===== config.mk =====
export PLATFORM = ihp-sg13g2
export DESIGN_NAME = register_bank
export DESIGN_NICKNAME = d
export VERILOG_FILES = /design/src/rtl/register_bank.sv
export SDC_FILE = /design/constraint.sdc
export NUM_CORES = 1
export LEC_CHECK = 0
export BUFFER_PORTS_ARGS = -buffer_cell sg13g2_buf_2
export CAP_MARGIN = 20
export CORE_ASPECT_RATIO = 1.25
export CORE_MARGIN = 25
export CORE_UTILIZATION = 50
export CTS_CLUSTER_DIAMETER = 80
export DETAILED_ROUTE_END_ITERATION = 10
export PLACE_DENSITY = 0.76
export SYNTH_ARGS = -nofsm -noshare
export SYNTH_HDL_FRONTEND = slang
export SYNTH_SLANG_ARGS = --single-unit
export TNS_END_PERCENT = 30

===== constraint.sdc =====
create_clock -name CLK -period 7.2 [get_ports CLK]
set_clock_uncertainty 0.2 [all_clocks]
set_input_delay 0.72 -clock CLK [delete_from_list [all_inputs] [get_ports CLK]]
set_output_delay 0.72 -clock CLK [all_outputs]
set_load 0.02 [all_outputs]

===== src/rtl/register_bank.sv =====
// General-purpose register bank: two async read ports, a load port, an indexed
// inc/dec port with programmable step, an auto-incrementing PC and a wrap flag.
module register_bank #(
   parameter int unsigned     WIDTH    = 16,
   parameter int unsigned     DEPTH    = 16,
   parameter int unsigned     PC_INDEX = DEPTH - 1,
   parameter logic [WIDTH-1:0] RESET_PC = '0,
   parameter int unsigned     PC_STEP  = 1,
   parameter bit              ZERO_R0  = 1'b0,
   localparam int unsigned    AW       = $clog2(DEPTH)
) (
   input  logic             CLK,
   input  logic             RESETN,
   input  logic [WIDTH-1:0] DIN,
   input  logic [AW-1:0]    ADDR_A,
   input  logic [AW-1:0]    ADDR_B,
   input  logic             LD,
   input  logic             IDX_EN,
   input  logic             IDX_INC,
   input  logic [3:0]       IDX_STEP,
   input  logic             PC_INC,
   output logic [WIDTH-1:0] DOUT_A,
   output logic [WIDTH-1:0] DOUT_B,
   output logic [WIDTH-1:0] DOUT_PC,
   output logic             WRAP
);

   logic [WIDTH-1:0] regs      [DEPTH];
   logic [WIDTH-1:0] regs_next [DEPTH];
   logic [WIDTH:0]   idx_res;
   logic [WIDTH:0]   step_ext;
   logic             idx_live;
   logic             wrap_next;

   // Extra MSB of the index result holds the carry (add) or borrow (subtract).
   always_comb begin
      step_ext = (WIDTH+1)'(IDX_STEP);
      if (IDX_INC) idx_res = {1'b0, regs[ADDR_B]} + step_ext;
      else         idx_res = {1'b0, regs[ADDR_B]} - step_ext;
   end

   // An IDX op only counts when not overridden by LD and not aimed at a hard zero.
   always_comb begin
      idx_live  = IDX_EN && (IDX_STEP != 4'd0)
                  && !(LD && (ADDR_A == ADDR_B))
                  && !(ZERO_R0 && (ADDR_B == AW'(0)));
      wrap_next = idx_live && idx_res[WIDTH];
   end

   always_comb begin
      for (int r = 0; r < int'(DEPTH); r++) begin
         regs_next[r] = regs[r];
         if (LD && (ADDR_A == AW'(r)))
            regs_next[r] = DIN;
         else if (IDX_EN && (ADDR_B == AW'(r)))
            regs_next[r] = idx_res[WIDTH-1:0];
         else if ((r == int'(PC_INDEX)) && PC_INC)
            regs_next[r] = regs[r] + WIDTH'(PC_STEP);
      end
      if (ZERO_R0) regs_next[0] = '0;
   end

   always_ff @(posedge CLK or negedge RESETN) begin
      if (!RESETN) begin
         for (int r = 0; r < int'(DEPTH); r++)
            regs[r] <= (r == int'(PC_INDEX)) ? RESET_PC : '0;
         WRAP <= 1'b0;
      end else begin
         for (int r = 0; r < int'(DEPTH); r++)
            regs[r] <= regs_next[r];
         WRAP <= wrap_next;
      end
   end

   always_comb begin
      DOUT_A  = (ZERO_R0 && (ADDR_A == AW'(0))) ? '0 : regs[ADDR_A];
      DOUT_B  = (ZERO_R0 && (ADDR_B == AW'(0))) ? '0 : regs[ADDR_B];
      DOUT_PC = regs[PC_INDEX];
   end

endmodule


==> flow_metrics.py, run 1 <==
metrics = {
    "routing": {
        "ant_nets": 0,
        "wl_per_cell_um": 47.3,
        "drcViolationCount": 0,
        "vias_per_cell": 8.67,
        "first_iter_violations": 2069,
        "drt_wl_total_um": 97200,
        "vias": 17800,
        "firstDrtPassIters": 5,
    },
    "yosys": {
        "ys_types": 39,
        "synth_common_cells": "257 x dfrbpq_1, 229 x buf_1, 181 x o21ai_1",
        "synthesis.nets": 1960,
        "ys_seq_area_share_pct": 37.4,
        "synth_top_area_share_pct": 37.4,
        "yosysWarnings": 1,
        "yosysTopAreaCell": "dfrbpq_1",
        "netlist_top_cells_area": "dfrbpq_1 37%, mux4_1 17%, a22oi_1 5.3%",
        "ys.flop_type": "dfrbpq_1",
        "synth_most_common_cell": "dfrbpq_1",
        "syn_area_per_cell_um2": 17.5,
        "synthCells": 1926,
        "syn_area_um2": 33700,
        "yosys_register_bits": 257,
    },
    "floorplanning": {
        "start_util_pct": 50.7,
        "rows": 76,
        "core_area_um2": 66500,
        "die_area_um2": 96000,
        "die-width_um": 282,
        "tap-cell-count": 0,
        "fp.dieH_um": 340,
        "num_io_pins": 83,
    },
    "run": {
        "max_cap_viol_count": 0,
    },
    "finish": {
        "area_growth_pct": 5.87,
        "fillers": 3504,
        "fin_nets": 2079,
        "postLayoutCoreUtil_pct": 53.6,
        "antennaDiodeCount": 0,
        "drive_gt1_share_pct": 7.35,
    },
    "sta": {
        "slew_viol_final": 0,
        "tns_ns": 0,
        "worstMarginPinSlew_ns": 0.745,
        "fin_crit_ns": 4.57,
        "hold_ws_ns": 0.132,
        "max_freq_ghz": 0.219,
        "finalSetupViolCount": 0,
        "period_share_pct": 63.5,
        "drv_fanout": 0,
        "rsz0062_at_grt": "false",
        "slew_headroom_pct": 70.3,
        "finalHoldViolCount": 0,
    },
    "critical_path": {
        "cp-end-kind": "register",
        "crit_type": "in -> reg",
        "slowest_delay_ns": 0.41,
        "critPathArrivalTime_ns": 4.52,
        "start_kind": "primary input",
        "cpMostUsedCell": "buf_1",
        "crit_slowest_cell": "buf_1",
        "critical_path.cell_chain": "buf_2 -> buf_4 -> buf_1 -> buf_1 -> buf_1 -> mux4_1 -> mux4_1 -> nor2b_2 -> a221oi_1 -> o21ai_1 -> o21ai_1 -> buf_1 -> buf_1 -> buf_1 -> nand3_1 -> nand3_1",
        "reg2reg_depth": 12,
        "rrSetupSlack_ns": 3.98,
        "cp_max_fo": 8,
        "cp.required_ns": 7.14,
    },
    "hold_path": {
        "hold_path_class": "reg -> reg",
        "whs_path_depth": 2,
    },
    "grt": {
        "globalRoutemetal2Util_pct": 30.7,
        "use_metal3_pct": 18.8,
        "grt.busiest_layer": "Metal2",
        "use_metal4_pct": 2.96,
        "grt_pass1_vias": 16500,
        "grt_max_degree": 9,
        "grt_pass1_wl_um": 139000,
        "grt-ovfl-total": 0,
        "grtUsageTotal_pct": 12.8,
        "antenna_found_initial": 0,
    },
    "clock_tree": {
        "clk_latency_ns": 0.27,
        "cts_tree": "built",
        "cts_buffers": 43,
        "cts_setup_buffers": 0,
        "cts_hold_buffers": 0,
        "cts.clk_slew.worst_paths_ns": 0.02,
        "cts_root_buf": "buf_16",
        "clkSinkCount": 257,
        "clk_path_buf_depth": 3,
        "htreeDepth": 3,
        "postCtsResizedCells": 0,
    },
    "pwr": {
        "power.density_nw_per_um2": 172,
        "ir_drop_mv": 2.78,
        "leakagePower_nw": 2170,
    },
    "place": {
        "hpwlAfterDp_um": 74800,
        "gp_congestion": 0.553,
        "port_buffers": 82,
    },
    "status": {
        "status": "finished clean",
    },
}
metal layers:
layer   wire [um]  vias up
Metal1          -     7628
Metal2      40900     8447
Metal3      40000     1636
Metal4      15400       98
Metal5        906        -
cell type report:
type | count | area, um^2 | share of cell area, %
multi-input cells | 1325 | 17600 | 49.3
clock inverters | 4 | 25.4 | 0.0713
flip-flops and latches | 257 | 12600 | 35.3
inverters | 24 | 154 | 0.433
repair buffers | 394 | 3020 | 8.46
clock buffers | 51 | 2290 | 6.43
path summary, 6_finish.rpt:
path | end | start
worst min register to register | regs[126]$_DFFE_PN0P_ | regs[126]$_DFFE_PN0P_
worst min-delay path | regs[126]$_DFFE_PN0P_ | regs[126]$_DFFE_PN0P_
worst max register to register | regs[166]$_DFFE_PN0P_ | DOUT_PC[0]$_DFFE_PN0P_
worst max-delay path | regs[166]$_DFFE_PN0P_ | ADDR_B[0]
min in group asynchronous | regs[169]$_DFFE_PN0P_ | RESETN
max in group asynchronous | regs[161]$_DFFE_PN0P_ | RESETN
flip-flops by register name, indices dropped and copies added, names as in the netlist:
| name | flops |
|---|---|
| WRAP | 1 |
| DOUT_PC | 16 |
| regs | 240 |
cell usage in the layout, fill, tap and decap left out, types with 20 or more instances in the layout:
cell / netlist / final
o21ai_1: 181 / 181
xnor2_1: 20 / 20
buf_16: 8 / 50
a22oi_1: 163 / 163
nand2_1: 119 / 119
inv_1: 21 / 23
buf_2: 27 / 82
mux4_1: 149 / 149
mux2_1: 76 / 76
nor3_1: 50 / 50
nor2_1: 134 / 134
buf_1: 229 / 311
nand3_1: 148 / 148
and2_1: 34 / 34
dfrbpq_1: 257 / 257
a21oi_1: 64 / 64
or3_1: 46 / 46
kinds of logic after synthesis:
kind of cell	count (synthesis)	synth area share (%)
xor gates and xnor gates	35	1.51
muxes	225	21.0
and+or+nand+nor	627	16.6
buffers and inverters	344	10.4
DFF	257	37.4
AOI/OAI and AO/OA	438	13.1
critical path, delay by kind of cell:
kind,cells,cell delay (ns)
simple gates,3,0.27
compound gates,3,0.98
buf+inv,8,1.99
mux,2,0.54
metrics by stage:
stage               setup WS, ns  std cells  instance area [um^2]  total power [mW]
floorplan                   4.26       1926                 33700              4.17
detailed placement          2.54       2000                 33300              4.56
global route                2.53       2055                 35600              6.31
finish                      2.63       2055                 35600              6.12
CTS                         2.83       2055                 35600              6.06
global placement            2.70       2000                 33300              4.49
where the power goes:
part | total, mW | switching (mW) | internal (mW)
Sequential | 2.94 | 0.318 | 2.62
Clock | 1.51 | 0.487 | 1.02
Combinational | 1.67 | 0.927 | 0.739
Total | 6.12 | 1.73 | 4.38
No activity file was read; power rests on OpenSTA's default activity.
==> run 2: changes to the inputs <==
--- a/config.mk
+++ b/config.mk
@@ -5,6 +5,7 @@
 export SDC_FILE = /design/constraint.sdc
 export NUM_CORES = 1
 export LEC_CHECK = 0
+export ABC_AREA = 1
 export BUFFER_PORTS_ARGS = -buffer_cell sg13g2_buf_2
 export CAP_MARGIN = 20
 export CORE_ASPECT_RATIO = 1.25
@@ -12,7 +13,7 @@
 export CORE_UTILIZATION = 50
 export CTS_CLUSTER_DIAMETER = 80
 export DETAILED_ROUTE_END_ITERATION = 10
-export PLACE_DENSITY = 0.76
+export PLACE_DENSITY = 0.8
 export SYNTH_ARGS = -nofsm -noshare
 export SYNTH_HDL_FRONTEND = slang
 export SYNTH_SLANG_ARGS = --single-unit
==> constraint.sdc (replaced) <==
create_clock -name CLK -period 3.95 [get_ports CLK]
set_clock_uncertainty 0.2 [all_clocks]
set_input_delay 0.395 -clock CLK [delete_from_list [all_inputs] [get_ports CLK]]
set_output_delay 0.395 -clock CLK [all_outputs]
set_load 0.02 [all_outputs]
==> run 2 against run 1 <==
  * Via count shrank 3.7%
  * Clock power is 65% higher
  * Clock-buffer cell count decreased by 1
  * First-iteration DRC count shrank 11%
  * Final cell count decreased by 0.92%
  * Worst setup slack got worse by 2.1 ns
  * Sequential power up 79%
==> flow_metrics.py, run 2 <==
metrics = {
    "yosys": {
        "syn_area_per_cell_um2": 15.1,
        "ys_seq_area_share_pct": 44.4,
        "yosys_register_bits": 257,
        "syn_area_um2": 28400,
        "synth_top_area_share_pct": 44.4,
        "yosysWarnings": 1,
        "netlist_top_cells_area": "dfrbpq_1 44%, a22oi_1 19%, o21ai_1 8.3%",
        "ys.flop_type": "dfrbpq_1",
        "synth_most_common_cell": "a22oi_1",
        "yosysTopAreaCell": "dfrbpq_1",
        "synthCells": 1878,
        "synthesis.nets": 1912,
        "synth_common_cells": "495 x a22oi_1, 258 x o21ai_1, 257 x dfrbpq_1",
        "ys_types": 32,
    },
    "run": {
        "max_cap_viol_count": 0,
    },
    "grt": {
        "grt_pass1_vias": 15900,
        "grt_max_degree": 9,
        "grt_pass1_wl_um": 119000,
        "antenna_found_initial": 0,
        "grtUsageTotal_pct": 12.3,
        "grt-ovfl-total": 0,
    },
    "floorplanning": {
        "tap-cell-count": 0,
        "start_util_pct": 50.5,
        "num_io_pins": 83,
        "die_area_um2": 83200,
        "core_area_um2": 56100,
        "die-width_um": 263,
        "fp.dieH_um": 316,
        "rows": 70,
    },
    "sta": {
        "setup_slack_ns": 0.547,
        "drv_fanout": 0,
        "finalHoldViolCount": 0,
        "period_share_pct": 86.2,
        "tns_ns": 0,
        "worstMarginPinSlew_ns": 0.470,
        "finalSetupViolCount": 0,
        "max_freq_ghz": 0.294,
        "rsz0062_at_grt": "false",
        "hold_ws_ns": 0.111,
        "slew_headroom_pct": 81.2,
        "fin_crit_ns": 3.40,
        "slew_viol_final": 0,
    },
    "place": {
        "place_ws_ns": 0.364,
        "dp.cells": 1985,
        "dpl_cell_area_um2": 28600,
        "port_buffers": 82,
        "gp_congestion": 0.610,
        "hpwlAfterDp_um": 61700,
    },
    "critical_path": {
        "critical_path.cell_chain": "buf_2 -> buf_1 -> nor2_2 -> buf_1 -> buf_1 -> buf_1 -> buf_1 -> a22oi_1 -> a21oi_1 -> or4_1 -> nand2b_1 -> nand2_1 -> inv_1 -> nand3_1 -> nand2_2 -> nand2_2 -> nand2_2 -> nand4_1 -> nand2_1 -> nand2_2 -> nand2_2 -> buf_1 -> nand2b_1 -> nand2_1",
        "cp_max_fo": 8,
        "crit_buf_inv": 8,
        "cp-end-kind": "register",
        "crit_slowest_cell": "buf_1",
        "cp_top_family": "buffers and inverters",
        "critPathArrivalTime_ns": 3.39,
        "cp.required_ns": 3.93,
        "slowest_delay_ns": 0.27,
        "start_kind": "primary input",
        "crit_type": "in -> reg",
        "cpMostUsedCell": "buf_1",
    },
    "clock_tree": {
        "cts_root_buf": "buf_8",
        "cts_tree": "built",
        "cts_hold_buffers": 0,
        "cts_setup_buffers": 0,
        "cts_buffers": 42,
        "cts.clk_slew.worst_paths_ns": 0.03,
        "clk_latency_ns": 0.31,
        "clk_path_buf_depth": 3,
        "htreeDepth": 3,
        "postCtsResizedCells": 0,
        "clkSinkCount": 257,
    },
    "finish": {
        "largest_reg_flops": 240,
        "layout_common_cells": "495 x a22oi_1, 299 x buf_1, 258 x o21ai_1",
        "top_register": "regs",
        "drive_gt1_share_pct": 10.3,
        "fin_nets": 2063,
        "final_common_cell": "a22oi_1",
        "postLayoutCoreUtil_pct": 54.6,
        "stdcell_area_um2": 30700,
        "fin_cells": 2036,
        "antennaDiodeCount": 0,
        "area_growth_pct": 8.13,
    },
    "pwr": {
        "power_mw": 9.72,
        "power.density_nw_per_um2": 317,
        "ir_drop_mv": 10.6,
        "leakagePower_nw": 1780,
    },
    "routing": {
        "vias": 17100,
        "first_iter_violations": 1836,
        "wl_per_cell_um": 38.9,
        "drt_wl_total_um": 79100,
        "firstDrtPassIters": 5,
        "drcViolationCount": 0,
        "ant_nets": 0,
        "vias_per_cell": 8.42,
    },
    "status": {
        "status": "finished clean",
    },
    "hold_path": {
        "hold_path_class": "in -> reg",
    },
}
[run 2: cell types whose count changed after synthesis, sizes merged, moves of 60 or more]
cell,change
nand3,-111
mux4,-149
mux2,-76
a21oi,+60
o21ai,+77
a22oi,+332
[run 2: report_power, final]
group	internal [mW]	switching, mW
logic	0.704	1.26
clock network	1.67	0.823
registers	4.68	0.574
total	7.06	2.66
[run 2: worst paths after layout]
| path | start | endpoint | slack [ns] | cells after the start |
|---|---|---|---|---|
| worst min register to register | regs[30]$_DFFE_PN0P_ | regs[30]$_DFFE_PN0P_ | 0.15 | 2 |
| min in group asynchronous | RESETN | regs[235]$_DFFE_PN0P_ | 0.15 | 1 |
| worst max register to register | DOUT_PC[1]$_DFFE_PN0P_ | regs[221]$_DFFE_PN0P_ | 1.15 | 24 |
| worst max-delay path | ADDR_B[0] | regs[95]$_DFFE_PN0P_ | 0.55 | 24 |
| max in group asynchronous | RESETN | regs[19]$_DFFE_PN0P_ | 2.33 | 5 |
| worst min-delay path | DIN[15] | DOUT_PC[15]$_DFFE_PN0P_ | 0.11 | 3 |
[run 2: kinds of logic after synthesis]
group / after synthesis / share of synthesized area (%)
AO/OA/AOI/OAI: 878 / 31.2
AND/OR/NAND/NOR: 364 / 11.7
buffers and inverters: 347 / 11.0
flip-flops: 257 / 44.4
XOR/XNOR: 32 / 1.64
[run 2: worst min-delay path: cells and delay by family]
kind	cells	cell delay, ns
buffers and inverters	1	0.06
AOI/OAI and AO/OA	1	0.06
and+or+nand+nor	1	0.04
[run 2: layer usage]
metal   routed length (um)  GRT usage (%)  share of wire, %
Metal2               34400           31.0                44
Metal3               31300           17.0                40
Metal4               13000           3.01                16
Metal5                 368              0              0.47
[run 2: area by class of cell]
cell class	count	area, um^2
clock buffers	50	2070
clock inverters	1	5.44
fillers	3080	25500
inverters	69	403
multi-input cells	1274	12700
flip-flops and latches	257	12600
repair buffers	385	2950
==> run 3: changes to the inputs <==
--- a/config.mk
+++ b/config.mk
@@ -11,6 +11,7 @@
 export CORE_ASPECT_RATIO = 1.25
 export CORE_MARGIN = 25
 export CORE_UTILIZATION = 50
+export CTS_BUF_LIST = sg13g2_buf_16
 export CTS_CLUSTER_DIAMETER = 80
 export DETAILED_ROUTE_END_ITERATION = 10
 export PLACE_DENSITY = 0.8
==> run 3 against run 2 <==
  * Worst setup slack worse by 0.058 ns
  * Maximum frequency is 1.7% lower
  * Sequential cell count unchanged
  * Die area stayed put
  * Hold slack better by 0.038 ns
  * Critical path type unchanged
  * Global-route usage hardly changed
  * Highest routed layer unchanged
==> flow_metrics.py, run 3 (synthesis results as in run 2) <==
metrics = {
    "status": {
        "status": "finished clean",
    },
    "finish": {
        "largest_reg_flops": 240,
        "fin_nets": 2063,
        "final_common_cell": "a22oi_1",
        "drive_gt1_share_pct": 10.3,
        "area_growth_pct": 8.82,
        "antennaDiodeCount": 0,
        "layout_common_cells": "495 x a22oi_1, 299 x buf_1, 258 x o21ai_1",
        "fillers": 3056,
        "top_register": "regs",
    },
    "place": {
        "port_buffers": 82,
        "place_ws_ns": 0.364,
        "hpwlAfterDp_um": 61700,
        "gp_congestion": 0.610,
    },
    "critical_path": {
        "crit_start": "ADDR_B[0]",
        "cp_top_family": "buffers and inverters",
        "crit_type": "in -> reg",
        "cp_max_fo": 8,
        "critPathArrivalTime_ns": 3.39,
        "rr_startpoint": "DOUT_PC[1]$_DFFE_PN0P_",
        "slowest_delay_ns": 0.37,
        "cp.required_ns": 3.88,
        "crit_slowest_cell": "xor2_1",
        "critical_path.cell_chain": "buf_2 -> buf_1 -> nor2_2 -> buf_1 -> buf_1 -> buf_1 -> buf_1 -> a22oi_1 -> a21oi_1 -> or4_1 -> nand2b_1 -> nand2_1 -> inv_1 -> nand3_1 -> nand2_2 -> nand2_2 -> nand2_2 -> nand2_1 -> xor2_1 -> buf_1 -> o21ai_1",
        "cpMostUsedCell": "buf_1",
        "crit_buf_inv": 8,
        "start_kind": "primary input",
        "cp-end-kind": "register",
    },
    "clock_tree": {
        "cts_root_buf": "buf_16",
        "cts.clk_slew.worst_paths_ns": 0.02,
        "clk_latency_ns": 0.27,
        "cts_hold_buffers": 0,
        "clk_path_buf_depth": 3,
        "clkSinkCount": 257,
        "cts_tree": "built",
        "postCtsResizedCells": 0,
        "cts_buffers": 42,
        "htreeDepth": 3,
        "cts_setup_buffers": 0,
    },
    "grt": {
        "grtUsageTotal_pct": 12.3,
        "grt_max_degree": 9,
        "grt-ovfl-total": 0,
        "grt_pass1_wl_um": 119000,
        "grt_pass1_vias": 15900,
        "antenna_found_initial": 0,
    },
    "routing": {
        "drt_wl_total_um": 79400,
        "dr_wl_metal3_um": 31600,
        "routedLengthmetal2_um": 34900,
        "metal4_length_um": 12700,
        "first_iter_violations": 1770,
        "drcViolationCount": 0,
        "top_layer": "Metal5",
        "vias_per_cell": 8.38,
        "firstDrtPassIters": 9,
        "ant_nets": 0,
        "vias": 17100,
        "wl_per_cell_um": 39.0,
    },
    "sta": {
        "setup_slack_ns": 0.489,
        "worstMarginPinSlew_ns": 0.498,
        "rsz0062_at_grt": "false",
        "finalSetupViolCount": 0,
        "slew_viol_final": 0,
        "finalHoldViolCount": 0,
        "period_share_pct": 87.6,
        "max_freq_ghz": 0.289,
        "fin_crit_ns": 3.46,
        "slew_headroom_pct": 80.1,
        "drv_fanout": 0,
        "tns_ns": 0,
    },
    "floorplanning": {
        "rows": 70,
        "die-width_um": 263,
        "fp.dieH_um": 316,
        "start_util_pct": 50.5,
        "core_area_um2": 56100,
        "die_area_um2": 83200,
        "tap-cell-count": 0,
        "num_io_pins": 83,
    },
    "pwr": {
        "swShare_pct": 27.2,
        "combinationalPowerShare_pct": 19.9,
        "p_switching_mw": 2.70,
        "internal_power_mw": 7.23,
        "power_frac_seq_pct": 53.0,
        "pwr-share-clk_pct": 27.2,
        "leakagePower_nw": 1770,
        "ir_drop_mv": 16.0,
        "power.density_nw_per_um2": 322,
    },
    "hold_path": {
        "hold_path_class": "reg -> reg",
        "hp-start": "regs[162]$_DFFE_PN0P_",
    },
    "run": {
        "max_cap_viol_count": 0,
    },
}
run 3: cell count changes in the layout (fill, tap and decap cells not counted):
cell / delta
buf_16: +9
buf_8: -9
run 3: final timing paths:
kind                                              end  slack [ns]  depth (start not counted)
worst min register to register  regs[162]$_DFFE_PN0P_        0.15                          2
worst max-delay path            regs[221]$_DFFE_PN0P_        0.49                         21
min in group asynchronous       regs[235]$_DFFE_PN0P_        0.20                          1
worst min-delay path            regs[162]$_DFFE_PN0P_        0.15                          2
worst max register to register  regs[221]$_DFFE_PN0P_        1.14                         24
max in group asynchronous        regs[52]$_DFFE_PN0P_        2.28                          5
run 3: cell type report:
cell class | instances | area [um^2] | share of cell area (%)
clock buffers | 50 | 2270 | 7.35
multi-input cells | 1274 | 12700 | 41.0
inverters | 69 | 403 | 1.30
flip-flops and latches | 257 | 12600 | 40.8
clock inverters | 1 | 5.44 | 0.0176
repair buffers | 385 | 2950 | 9.56
run 3: metrics by stage:
step	instance area [um^2]	util (%)	hold slack, ns	std cells	total power, mW
2_1_floorplan	28400	-	0.101	1878	6.50
3_3_place_gp	28600	50.9	0.129	1985	7.08
3_5_place_dp	28600	50.9	0.137	1985	7.17
4_1_cts	30900	55.0	0.120	2036	9.84
5_1_grt	30900	55.0	0.128	2036	10.2
6_report	30900	55.0	0.149	2036	9.93
run 3: worst min-delay path, cell delays in order (launching register included):
cell      delay, ns
dfrbpq_1       0.18
a22oi_1        0.08
o21ai_1        0.05
run 3: metal layers:
metal   vias to the layer above  global-route usage [%]
Metal4                       30                    3.02
Metal1                     7400                       -
Metal2                     8035                    31.0
Metal3                     1587                    17.1
Metal5                        -                       0
run 3: power by group through the flow:
stage	Combinational [mW]	Clock, mW	Sequential [mW]
after CTS	1.93	2.68	5.23
after floorplan	1.50	0	5.00
final	1.97	2.70	5.26
after global routing	2.15	2.78	5.31
after global placement	1.85	0	5.23
after detailed placement	1.91	0	5.26
